### config.mk
export PLATFORM = ihp-sg13g2
export DESIGN_NAME = uart_rx_arbiter
export DESIGN_NICKNAME = d
export VERILOG_FILES = /design/src/rtl/uart_rx_arbiter_pkg.sv /design/src/rtl/uart_rx_arbiter_capture.sv /design/src/rtl/uart_rx_arbiter.sv
export SDC_FILE = /design/constraint.sdc
export NUM_CORES = 1
export LEC_CHECK = 0
export BUFFER_PORTS_ARGS = -buffer_cell sg13g2_buf_2
export CAP_MARGIN = 20
export CORE_MARGIN = 20
export CORE_UTILIZATION = 45
export DETAILED_ROUTE_END_ITERATION = 16
export MAX_ROUTING_LAYER = Metal4
export PLACE_DENSITY_LB_ADDON = 0.1
export RECOVER_POWER = 100
export SLEW_MARGIN = 10
export SYNTH_ARGS = -nofsm -noshare
export SYNTH_HDL_FRONTEND = slang
export SYNTH_SLANG_ARGS = --single-unit
### constraint.sdc
create_clock -name clk -period 2.1 [get_ports clk]
set_input_delay 0.315 -clock clk [delete_from_list [all_inputs] [get_ports clk]]
set_output_delay 0.315 -clock clk [all_outputs]
set_load 0.1 [all_outputs]
### src/rtl/uart_rx_arbiter_pkg.sv
// rtl/uart_rx_arbiter_pkg.sv - shared types and defaults for the uart rx arbiter
package uart_rx_arbiter_pkg;

    localparam int DEFAULT_NUM_CH         = 4;
    localparam int DEFAULT_DATA_BIT_COUNT = 8;

    typedef enum logic {
        ARB_IDLE  = 1'b0,
        ARB_OFFER = 1'b1
    } arb_state_t;

endpackage

### src/rtl/uart_rx_arbiter_capture.sv
// rtl/uart_rx_arbiter_capture.sv - per-channel edge detect, one-byte hold and overrun flag
module rx_capture #(
    parameter int DATA_BIT_COUNT = 8
) (
    input  logic                      clk,
    input  logic                      rst,
    input  logic                      rx_ready,
    input  logic [DATA_BIT_COUNT-1:0] rx_data,
    input  logic                      take,
    output logic                      pending,
    output logic [DATA_BIT_COUNT-1:0] hold,
    output logic                      overrun,
    input  logic                      overrun_clr
);

    logic rx_prev;
    logic capture;

    assign capture = rx_ready && !rx_prev;

    always_ff @(posedge clk) begin
        if (rst) begin
            // Starts high so a ready level already asserted at reset is ignored.
            rx_prev <= 1'b1;
            pending <= 1'b0;
            hold    <= '0;
            overrun <= 1'b0;
        end else begin
            rx_prev <= rx_ready;
            // A grant in the same cycle frees the slot, so the new byte still fits.
            if (capture && (!pending || take)) begin
                hold    <= rx_data;
                pending <= 1'b1;
            end else if (take) begin
                pending <= 1'b0;
            end
            if (capture && pending && !take) begin
                overrun <= 1'b1;
            end else if (overrun_clr) begin
                overrun <= 1'b0;
            end
        end
    end

endmodule

### src/rtl/uart_rx_arbiter.sv
// rtl/uart_rx_arbiter.sv - round-robin merge of uart_rx byte streams into one tagged stream
module uart_rx_arbiter
    import uart_rx_arbiter_pkg::*;
#(
    parameter int NUM_CH         = DEFAULT_NUM_CH,
    parameter int DATA_BIT_COUNT = DEFAULT_DATA_BIT_COUNT
) (
    input  logic                             clk,
    input  logic                             rst,
    input  logic [NUM_CH-1:0]                rx_ready,
    input  logic [NUM_CH*DATA_BIT_COUNT-1:0] rx_data,
    output logic                             out_valid,
    input  logic                             out_ready,
    output logic [DATA_BIT_COUNT-1:0]        out_data,
    output logic [$clog2(NUM_CH)-1:0]        out_ch,
    output logic [NUM_CH-1:0]                overrun,
    input  logic [NUM_CH-1:0]                overrun_clr
);

    localparam int CH_W = $clog2(NUM_CH);

    arb_state_t                state;
    arb_state_t                state_next;
    logic [NUM_CH-1:0]         pending;
    logic [NUM_CH-1:0]         take;
    logic [DATA_BIT_COUNT-1:0] hold [NUM_CH];
    logic [CH_W-1:0]           last_grant;
    logic [CH_W-1:0]           grant_idx;
    logic [CH_W:0]             search;
    logic                      grant_any;
    logic                      load;

    for (genvar i = 0; i < NUM_CH; i++) begin : g_ch
        rx_capture #(
            .DATA_BIT_COUNT(DATA_BIT_COUNT)
        ) u_capture (
            .clk        (clk),
            .rst        (rst),
            .rx_ready   (rx_ready[i]),
            .rx_data    (rx_data[i*DATA_BIT_COUNT +: DATA_BIT_COUNT]),
            .take       (take[i]),
            .pending    (pending[i]),
            .hold       (hold[i]),
            .overrun    (overrun[i]),
            .overrun_clr(overrun_clr[i])
        );
    end

    // Walk offsets from farthest to nearest so the channel right after last_grant wins.
    always_comb begin
        grant_any = 1'b0;
        grant_idx = '0;
        search    = '0;
        for (int k = NUM_CH; k >= 1; k--) begin
            search = {1'b0, last_grant} + (CH_W+1)'(k);
            if (search >= (CH_W+1)'(NUM_CH)) begin
                search = search - (CH_W+1)'(NUM_CH);
            end
            if (pending[search[CH_W-1:0]]) begin
                grant_any = 1'b1;
                grant_idx = search[CH_W-1:0];
            end
        end
    end

    always_comb begin
        state_next = state;
        load       = 1'b0;
        take       = '0;
        case (state)
            ARB_IDLE: begin
                if (grant_any) begin
                    load       = 1'b1;
                    take       = NUM_CH'(1) << grant_idx;
                    state_next = ARB_OFFER;
                end
            end
            ARB_OFFER: begin
                if (out_ready) begin
                    state_next = ARB_IDLE;
                end
            end
            default: state_next = ARB_IDLE;
        endcase
    end

    always_ff @(posedge clk) begin
        if (rst) begin
            state      <= ARB_IDLE;
            out_data   <= '0;
            out_ch     <= '0;
            last_grant <= CH_W'(NUM_CH - 1);
        end else begin
            state <= state_next;
            if (load) begin
                out_data <= hold[grant_idx];
                out_ch   <= grant_idx;
            end
            if (state == ARB_OFFER && out_ready) begin
                last_grant <= out_ch;
            end
        end
    end

    assign out_valid = (state == ARB_OFFER);

endmodule
==> results of run 1 <==
==> kinds of logic (layout without fill, tap and decap cells) <==
family,after synthesis,in the layout,synth area share
other,1,57,0.00131
multiplexers,9,9,0.0438
AND/OR/NAND/NOR,167,167,0.267
buffers and inverters,35,120,0.0532
flip-flops,57,57,0.502
AO/OA/AOI/OAI,73,73,0.132
==> worst max path at each step <==
| stage | startpoint | endpoint | slack, ps | depth (start not counted) |
|---|---|---|---|---|
| final | last_grant[1] | g_ch[0].u_capture.hold[6] | 320 | 8 |
| after CTS | last_grant[1] | g_ch[0].u_capture.hold[6] | 430 | 8 |
| after global routing | last_grant[1] | g_ch[0].u_capture.hold[6] | 180 | 8 |
| after detailed placement | last_grant[1] | g_ch[0].u_capture.hold[6] | 460 | 8 |
| after floorplan | out_valid | g_ch[1].u_capture.hold[5] | 510 | 8 |
| after global placement | last_grant[1] | g_ch[0].u_capture.hold[6] | 500 | 8 |
==> cells in the mapped netlist, types with 7 or more instances <==
master,number
nand4_1,8
o21ai_1,11
a221oi_1,8
or2_1,7
nor2_1,8
dfrbpq_1,57
nand2b_1,34
buf_1,19
nor2b_1,12
inv_1,7
and3_1,8
nand3_1,13
or3_1,9
a22oi_1,10
nand2_1,57
a21oi_1,42
==> layout make-up <==
type | instances | area (um2)
Sequential cell | 57 | 2790
Multi-Input combinational cell | 249 | 2450
Inverter | 8 | 43.5
Clock buffer | 17 | 392
Timing Repair Buffer | 88 | 713
Fill cell | 694 | 4890
Clock inverter | 7 | 38.1
Tie cell | 57 | 414
==> flip-flops by register name, indices dropped and copies added, names as in the netlist <==
signal	count
g_ch.u_capture.hold	32
out_data	8
g_ch.u_capture.rx_prev	4
g_ch.u_capture.overrun	4
out_ch	2
g_ch.u_capture.pending	4
out_valid	1
last_grant	2
==> layout by cell type, fill, tap and decap left out <==
cell type / n
nand2_1: 57
nor2b_2: 1
buf_4: 1
a21oi_2: 1
nor4_1: 1
or2_1: 7
nor2_1: 9
nor2b_1: 12
nand3b_1: 1
nand2b_1: 34
or3_1: 9
o21ai_1: 11
a21oi_1: 43
buf_8: 16
buf_2: 41
inv_1: 15
and3_1: 8
nor3_1: 2
a221oi_1: 8
nand4_1: 8
buf_1: 47
tiehi: 57
nand3_1: 13
and2_1: 5
mux2_1: 5
dfrbpq_1: 57
a22oi_1: 10
mux4_1: 4
==> per-stage QoR <==
stage                     hold WS, ps  area (um2)  setup slack (ps)  instances   util
after floorplan                   280        5960               505        398      -
after global placement            289        6460               499        459  0.550
after detailed placement          298        6460               462        459  0.550
after CTS                         145        6890               432        483  0.587
after global routing              138        6850               184        483  0.583
final                             157        6850               324        483  0.583
==> per-layer routing <==
metal	routed length, um	up-vias	track usage
Metal3	4700	55	0.109
Metal4	366	0	0
Metal5	0	-	-
Metal2	5930	1187	0.175
Metal1	-	1445	-
==> critical path, delay by kind of cell, from the launching register on <==
| family | cells | cell delay, ps |
|---|---|---|
| buffers and inverters | 2 | 380 |
| AND/OR/NAND/NOR | 4 | 690 |
| flip-flops | 1 | 250 |
| AO/OA/AOI/OAI | 1 | 140 |
| multiplexers | 1 | 180 |
==> power breakdown <==
group          internal [mW]  switching [mW]
logic                  0.125           0.211
clock network          0.582           0.325
registers               1.53          0.0267
==> impl_metrics.json, run 1 <==
{
  "tapCellCount": 0,
  "cts_root_buffer": "buf_4",
  "cts_hold_buffers": 0,
  "post_synth_num_cell_types": 30,
  "cap_violations": 0,
  "end_kind": "flip-flop",
  "clkTransAtPathRegs_ps": 30,
  "cts_repair_resize_count": 0,
  "layout-drive-gt1-share": 0.124,
  "synth_top_area_cell": "dfrbpq_1",
  "die_h_um": 151,
  "hpwlAfterDp_um": 8720,
  "rsz0062_at_grt": "no",
  "worst-setup-path-type": "reg2reg",
  "cts.sink_count": 57,
  "critPathMostFrequentCell": "buf_1",
  "ioPinCount": 58,
  "required_ps": 2300,
  "ant_nets": 0,
  "num-nets-final": 521,
  "slew_headroom": 0.792,
  "yosysWarnings": 1,
  "status": "finished, violations left",
  "hold_class": "in2reg",
  "drt-total-wl_um": 11000,
  "max-vdd-ir-drop_v": 0.00422,
  "drt-pass1-iter-count": 4,
  "wl_per_cell_um": 22.8,
  "seq_area_frac_synth": 0.502,
  "cts_setup_buffers": 0,
  "cts_tree": "done",
  "drv_fanout": 1,
  "syn_area_um2": 5560,
  "fin_tns_setup_ps": 0,
  "reg2reg_from": "last_grant[1]",
  "cp_cell_sequence": "buf_1, mux2_1, a22oi_1, nand2_1, nor2_1, buf_1, nand4_1, nand3_1",
  "fin_skew_ps": 7.44,
  "ff2ff_setup_slack_ps": 320,
  "area_growth_pct": 23.2,
  "place.port_buffers": 57,
  "core_area_um2": 11700,
  "crit_slowest_cell": "dfrbpq_1",
  "clk_latency_ps": 330,
  "grt_max_degree": 17,
  "dieArea_um2": 22800,
  "p_total_mw": 2.80,
  "fmax_ghz": 0.563,
  "netlist.area_leader.share": 0.502,
  "h-tree-depth": 4,
  "start_util": 0.474,
  "die_w_um": 151,
  "synth_flop_cell": "dfrbpq_1",
  "violations": "max-fanout violations",
  "clockBufferDepth": 2,
  "grt_remaining_overflow": 0,
  "cp_max_fo": 8,
  "max_stage_delay_ps": 250,
  "crit_arrival_ps": 1980,
  "rows": 28,
  "netlist_instances": 342,
  "diodes": 0,
  "power_leakage_nw": 328,
  "vias_per_cell": 5.56,
  "p_per_area_nw_per_um2": 409,
  "synth_seq_cells": 57,
  "hold_path.startpoint": "rx_data[13]",
  "synthTopCellsByArea": "dfrbpq_1, nand2_1, a21oi_1, nand2b_1, mux4_1",
  "drt_iter0_markers": 162,
  "r2r_cells": 8,
  "num_vias": 2687,
  "grt_pass1_wl_um": 17500,
  "hold_violations": 0,
  "finalSetupViolations": 0,
  "drc": 0,
  "drv_slew": 0,
  "avgSynthCellArea_um2": 16.3,
  "cp-start-kind": "flip-flop",
  "track_usage": 0.0958,
  "grt_pass1_vias": 2869,
  "gp_congestion": 0.617,
  "worst-slew-pin-transition_ps": 521,
  "timing.rr.end": "g_ch[0].u_capture.hold[6]",
  "min_to": "g_ch[1].u_capture.hold[5]",
  "whs_path_depth": 3,
  "period_minus_slack_ps": 1780,
  "cts_made_buffers": 17,
  "antenna_found_initial": 0,
  "finalCritPeriodShare": 0.846
}
(Power assumes the default switching activity.)
==> run 2, diff against run 1 <==
Settings changed: ABC_AREA set to 1.
Clock period 2.1 ns to 1.4 ns, I/O delays scaled along.
==> impl_metrics.json, run 2 <==
{
  "reg_top3": "g_ch.u_capture.hold x32, out_data x8",
  "synth.most_common_cell": "nand2_1",
  "cp-start-kind": "flip-flop",
  "fin_skew_ps": 2.45,
  "power_leakage_nw": 325,
  "end_kind": "flip-flop",
  "violations": "max-fanout violations, negative setup slack",
  "cts_made_buffers": 17,
  "final_cell_mix": "nand2_1, nand3_1, tiehi, buf_1, dfrbpq_1",
  "fin_tns_setup_ps": -546,
  "cts_root_buffer": "buf_4",
  "final_area_um2": 7640,
  "drc": 0,
  "synth_comb_area_leader": "simple AND/OR/NAND/NOR gates",
  "synth_top_area_cell": "dfrbpq_1",
  "netlist_instances": 401,
  "synth_xor_area_frac": 0.00511,
  "place.port_buffers": 57,
  "post-place-ws_ps": -69.1,
  "metal2_length_um": 6080,
  "cap_violations": 0,
  "layout-drive-gt1-share": 0.249,
  "reg2reg_from": "last_grant[0]",
  "grt_remaining_overflow": 0,
  "yosysWarnings": 1,
  "grt_pass1_vias": 3018,
  "tapCellCount": 0,
  "hold_slack_ps": 53.0,
  "diodes": 0,
  "synthSimpleGateAreaFrac": 0.376,
  "avgSynthCellArea_um2": 14.2,
  "rsz0062_at_grt": "yes",
  "drv_slew": 0,
  "largest_reg_flops": 32,
  "synth_seq_cells": 57,
  "cts_tree": "done",
  "synth_flop_cell": "dfrbpq_1",
  "finalCritPeriodShare": 1.03,
  "routed-wl-metal4_um": 562,
  "ant_nets": 0,
  "fmax_ghz": 0.693,
  "hpwlAfterDp_um": 9080,
  "crit_arrival_ps": 1650,
  "regMostFlops": "g_ch.u_capture.hold",
  "core_area_um2": 12300,
  "max-vdd-ir-drop_v": 0.00911,
  "min_to": "g_ch[2].u_capture.rx_prev",
  "clockBufferDepth": 2,
  "track_usage": 0.0990,
  "drt_iter0_markers": 163,
  "start_util": 0.464,
  "netlist.area_leader.share": 0.491,
  "wl_metal3_um": 5120,
  "r2r_cells": 13,
  "ioPinCount": 58,
  "whs_path_depth": 3,
  "die_h_um": 152,
  "wl_per_cell_um": 20.1,
  "synthMuxAreaShare": 0,
  "syn_area_um2": 5680,
  "status": "finished, violations left",
  "seq_area_frac_synth": 0.491,
  "clkTransAtPathRegs_ps": 30,
  "slew_headroom": 0.830,
  "dieArea_um2": 23200,
  "synthTopCellsByArea": "dfrbpq_1, nand3_1, nand2_1, nor2b_1, nand2b_1",
  "postPlaceCellArea_um2": 6910,
  "drt-total-wl_um": 11800,
  "gp_congestion": 0.616,
  "area_growth_pct": 34.4,
  "vias_per_cell": 5.00,
  "timing.rr.end": "g_ch[2].u_capture.hold[5]",
  "rows": 29,
  "final_critical_path_setup_slack_ps": -42.1,
  "worst-setup-path-type": "reg2reg",
  "cts_hold_buffers": 0,
  "synth_compound_area_frac": 0.0590,
  "num-nets-final": 624,
  "num_vias": 2930,
  "ff2ff_setup_slack_ps": -40,
  "grt_pass1_wl_um": 18500,
  "grt_max_degree": 17,
  "cts.sink_count": 57,
  "required_ps": 1610,
  "h-tree-depth": 4,
  "final_common_cell": "nand2_1",
  "die_w_um": 152,
  "antenna_found_initial": 0,
  "cp_max_fo": 8,
  "synth_commonest_cells": "nand2_1, nand3_1, dfrbpq_1",
  "finalSetupViolations": 26,
  "p_per_area_nw_per_um2": 630,
  "drt-pass1-iter-count": 4,
  "post_synth_num_cell_types": 20,
  "hold_class": "in2reg",
  "hold_path.startpoint": "rx_ready[2]",
  "clk_latency_ps": 330,
  "utilization": 0.623,
  "worst-slew-pin-transition_ps": 426,
  "drv_fanout": 1,
  "period_minus_slack_ps": 1440,
  "hold_violations": 0
}
-- run 2: through the flow --
step,power [mW],cells
after floorplan,3.10,457
after global placement,3.37,546
after detailed placement,3.38,546
after CTS,4.79,580
after global routing,5.00,586
final,4.81,586
-- run 2: routing by layer --
metal	vias up	GRT usage	part of all wire
Metal1	1618	-	-
Metal2	1221	0.183	0.52
Metal3	91	0.110	0.44
Metal4	0	0.000394	0.048
Metal5	-	-	0
-- run 2: power breakdown --
part           total [mW]  internal, mW  switching, mW
Clock                1.36         0.874          0.487
Combinational        1.03         0.377          0.649
Sequential           2.43          2.37         0.0565
-- run 2: cell families (layout without fill, tap and decap cells) --
kind of cell / Yosys count / in the layout
flip-flops: 57 / 57
buffers and inverters: 62 / 191
XOR/XNOR: 2 / 2
other: 1 / 57
AND/OR/NAND/NOR: 242 / 242
AO/OA/AOI/OAI: 37 / 37
-- run 2: worst max path at each step --
stage,start,end,slack [ps],cells past startpoint
after floorplan,last_grant[0],g_ch[2].u_capture.hold[4],90,12
after global placement,last_grant[0],out_data[4],-30,13
after detailed placement,last_grant[0],out_data[0],-70,11
after CTS,last_grant[0],g_ch[0].u_capture.hold[3],-20,14
after global routing,last_grant[0],g_ch[0].u_capture.hold[7],-160,14
final,last_grant[0],g_ch[2].u_capture.hold[5],-40,13
-- run 2: area by class of cell --
| cell class | instances | area (um2) |
|---|---|---|
| fillers | 696 | 4620 |
| flip-flops and latches | 57 | 2800 |
| multi-input cells | 281 | 2610 |
| repair buffers | 119 | 1120 |
| tie cells | 57 | 414 |
| clock buffers | 17 | 392 |
| inverters | 48 | 265 |
| clock inverters | 7 | 38.1 |
-- run 2: timing repair --
action | CTS | global route
endpoints found under the setup margin | 40 | 45
pin swaps | 9 | 21
gates resized for setup | 10 | 37
setup buffers | 10 | 11
-- run 2: critical path: stages, from the launching register on --
cell      delay [ps]
dfrbpq_2         200
buf_8             90
nand2_2           50
nand2_2           70
inv_1             40
o21ai_1          110
nand2_1          100
a21oi_2          130
nand3_1          150
nand2_2           80
nand2_2           70
buf_8            110
nand2b_2          30
nor2b_2           90
==> run 3, diff against run 2 <==
==> constraint.sdc (replaced) <==
create_clock -name clk -period 1.4 [get_ports clk]
set_input_delay 0.07 -clock clk [delete_from_list [all_inputs] [get_ports clk]]
set_output_delay 0.07 -clock clk [all_outputs]
set_load 0.1 [all_outputs]
==> impl_metrics.json, run 3 (synthesized netlist as in run 2, its figures left out) <==
{
  "cp-start-kind": "flip-flop",
  "core_area_um2": 12300,
  "slew_headroom": 0.832,
  "worst-slew-pin-transition_ps": 421,
  "place.port_buffers": 57,
  "postPlaceCellArea_um2": 6900,
  "grt_pass1_vias": 3147,
  "start_util": 0.464,
  "cts_root_buffer": "buf_4",
  "fin_skew_ps": 4.57,
  "vias_per_cell": 4.82,
  "max-vdd-ir-drop_v": 0.00594,
  "final_area_um2": 8020,
  "power_leakage_nw": 311,
  "largest_reg_flops": 32,
  "diodes": 0,
  "drc": 0,
  "die_h_um": 152,
  "final_cell_mix": "nand2_1, nand3_1, tiehi, dfrbpq_1, inv_1",
  "grt_max_degree": 17,
  "drv_slew": 0,
  "wl_per_cell_um": 19.4,
  "rows": 29,
  "rsz0062_at_grt": "yes",
  "hold_slack_ps": 10.3,
  "required_ps": 1610,
  "reg_top3": "g_ch.u_capture.hold x32, out_data x8",
  "drt-pass1-iter-count": 4,
  "p_total_mw": 4.86,
  "ant_nets": 0,
  "period_minus_slack_ps": 1410,
  "grt_remaining_overflow": 0,
  "ioPinCount": 58,
  "drt_iter0_markers": 117,
  "antenna_found_initial": 0,
  "final_common_cell": "nand2_1",
  "clk_latency_ps": 330,
  "dieArea_um2": 23200,
  "end_kind": "flip-flop",
  "drv_fanout": 1,
  "hpwlAfterDp_um": 8870,
  "num_vias": 2919,
  "p_per_area_nw_per_um2": 606,
  "gp_congestion": 0.628,
  "cap_violations": 0,
  "post-place-ws_ps": -56.4,
  "clkTransAtPathRegs_ps": 30,
  "die_w_um": 152,
  "reg2reg_from": "last_grant[0]",
  "fmax_ghz": 0.709,
  "num-nets-final": 643,
  "cts_made_buffers": 17,
  "area_growth_pct": 41.1,
  "grt_pass1_wl_um": 18400,
  "cts.sink_count": 57,
  "tapCellCount": 0,
  "critical_path.startpoint": "last_grant[0]",
  "hold_class": "in2reg",
  "final_critical_path_setup_slack_ps": -9.72,
  "status": "finished, violations left",
  "layout-drive-gt1-share": 0.225,
  "clockBufferDepth": 2,
  "cts_tree": "done",
  "fill_cells": 665,
  "drt-total-wl_um": 11700,
  "finalSetupViolations": 7,
  "hold_path.startpoint": "rx_data[1]",
  "crit_arrival_ps": 1620,
  "track_usage": 0.0972,
  "regMostFlops": "g_ch.u_capture.hold",
  "hold_violations": 0,
  "cp_max_fo": 4,
  "worst-setup-path-type": "reg2reg",
  "h-tree-depth": 4,
  "finalCritPeriodShare": 1.01,
  "violations": "max-fanout violations, negative setup slack"
}
run 3: critical path, stage by stage (launching register included):
cell	delay, ps
dfrbpq_2	210
buf_1	90
nand2_2	50
nand2_2	60
inv_1	40
o21ai_1	90
nand2_1	110
a21oi_2	110
buf_2	120
buf_1	110
nand3_1	140
nand3_1	80
nor2b_1	40
nor2_1	40
run 3: area by class of cell:
class / instances / area, um2 / area share
multi-input cells: 281 / 2590 / 0.323
inverters: 48 / 265 / 0.0330
flip-flops and latches: 57 / 2790 / 0.348
repair buffers: 138 / 1530 / 0.191
tie cells: 57 / 414 / 0.0516
clock inverters: 7 / 38.1 / 0.00475
clock buffers: 17 / 392 / 0.0489
run 3: power by group:
part | switching [mW] | internal (mW)
Combinational | 0.652 | 0.417
Clock | 0.494 | 0.873
Sequential | 0.0561 | 2.37
run 3: path summary, 6_finish.rpt:
path                                     to  slack [ps]  cells after the start
hold reg to reg   g_ch[0].u_capture.overrun         300                      2
setup reg to reg                out_data[2]         -10                     13
setup / recovery                out_data[2]         -10                     13
hold / removal    g_ch[0].u_capture.hold[1]          10                      5
run 3: stage by stage:
stage | utilization | cells | setup TNS (ps)
3_3_place_gp | 0.563 | 543 | -245
2_1_floorplan | - | 457 | 0
6_report | 0.654 | 605 | -28.8
5_1_grt | 0.654 | 605 | -4720
3_5_place_dp | 0.563 | 543 | -738
4_1_cts | 0.640 | 600 | -2.30
run 3: per-layer routing:
| metal | wire length [um] | GRT usage |
|---|---|---|
| Metal2 | 6350 | 0.174 |
| Metal3 | 5160 | 0.113 |
| Metal4 | 207 | 0 |
| Metal5 | 0 | - |
run 3: repair_timing:
action / in CTS / in global routing
setup buffers: 5 / 6
endpoints found under the hold margin: 30 / 0
hold buffers: 28 / 0
pin swaps: 4 / 14
setup endpoints to repair: 40 / 43
resized for setup: 6 / 29
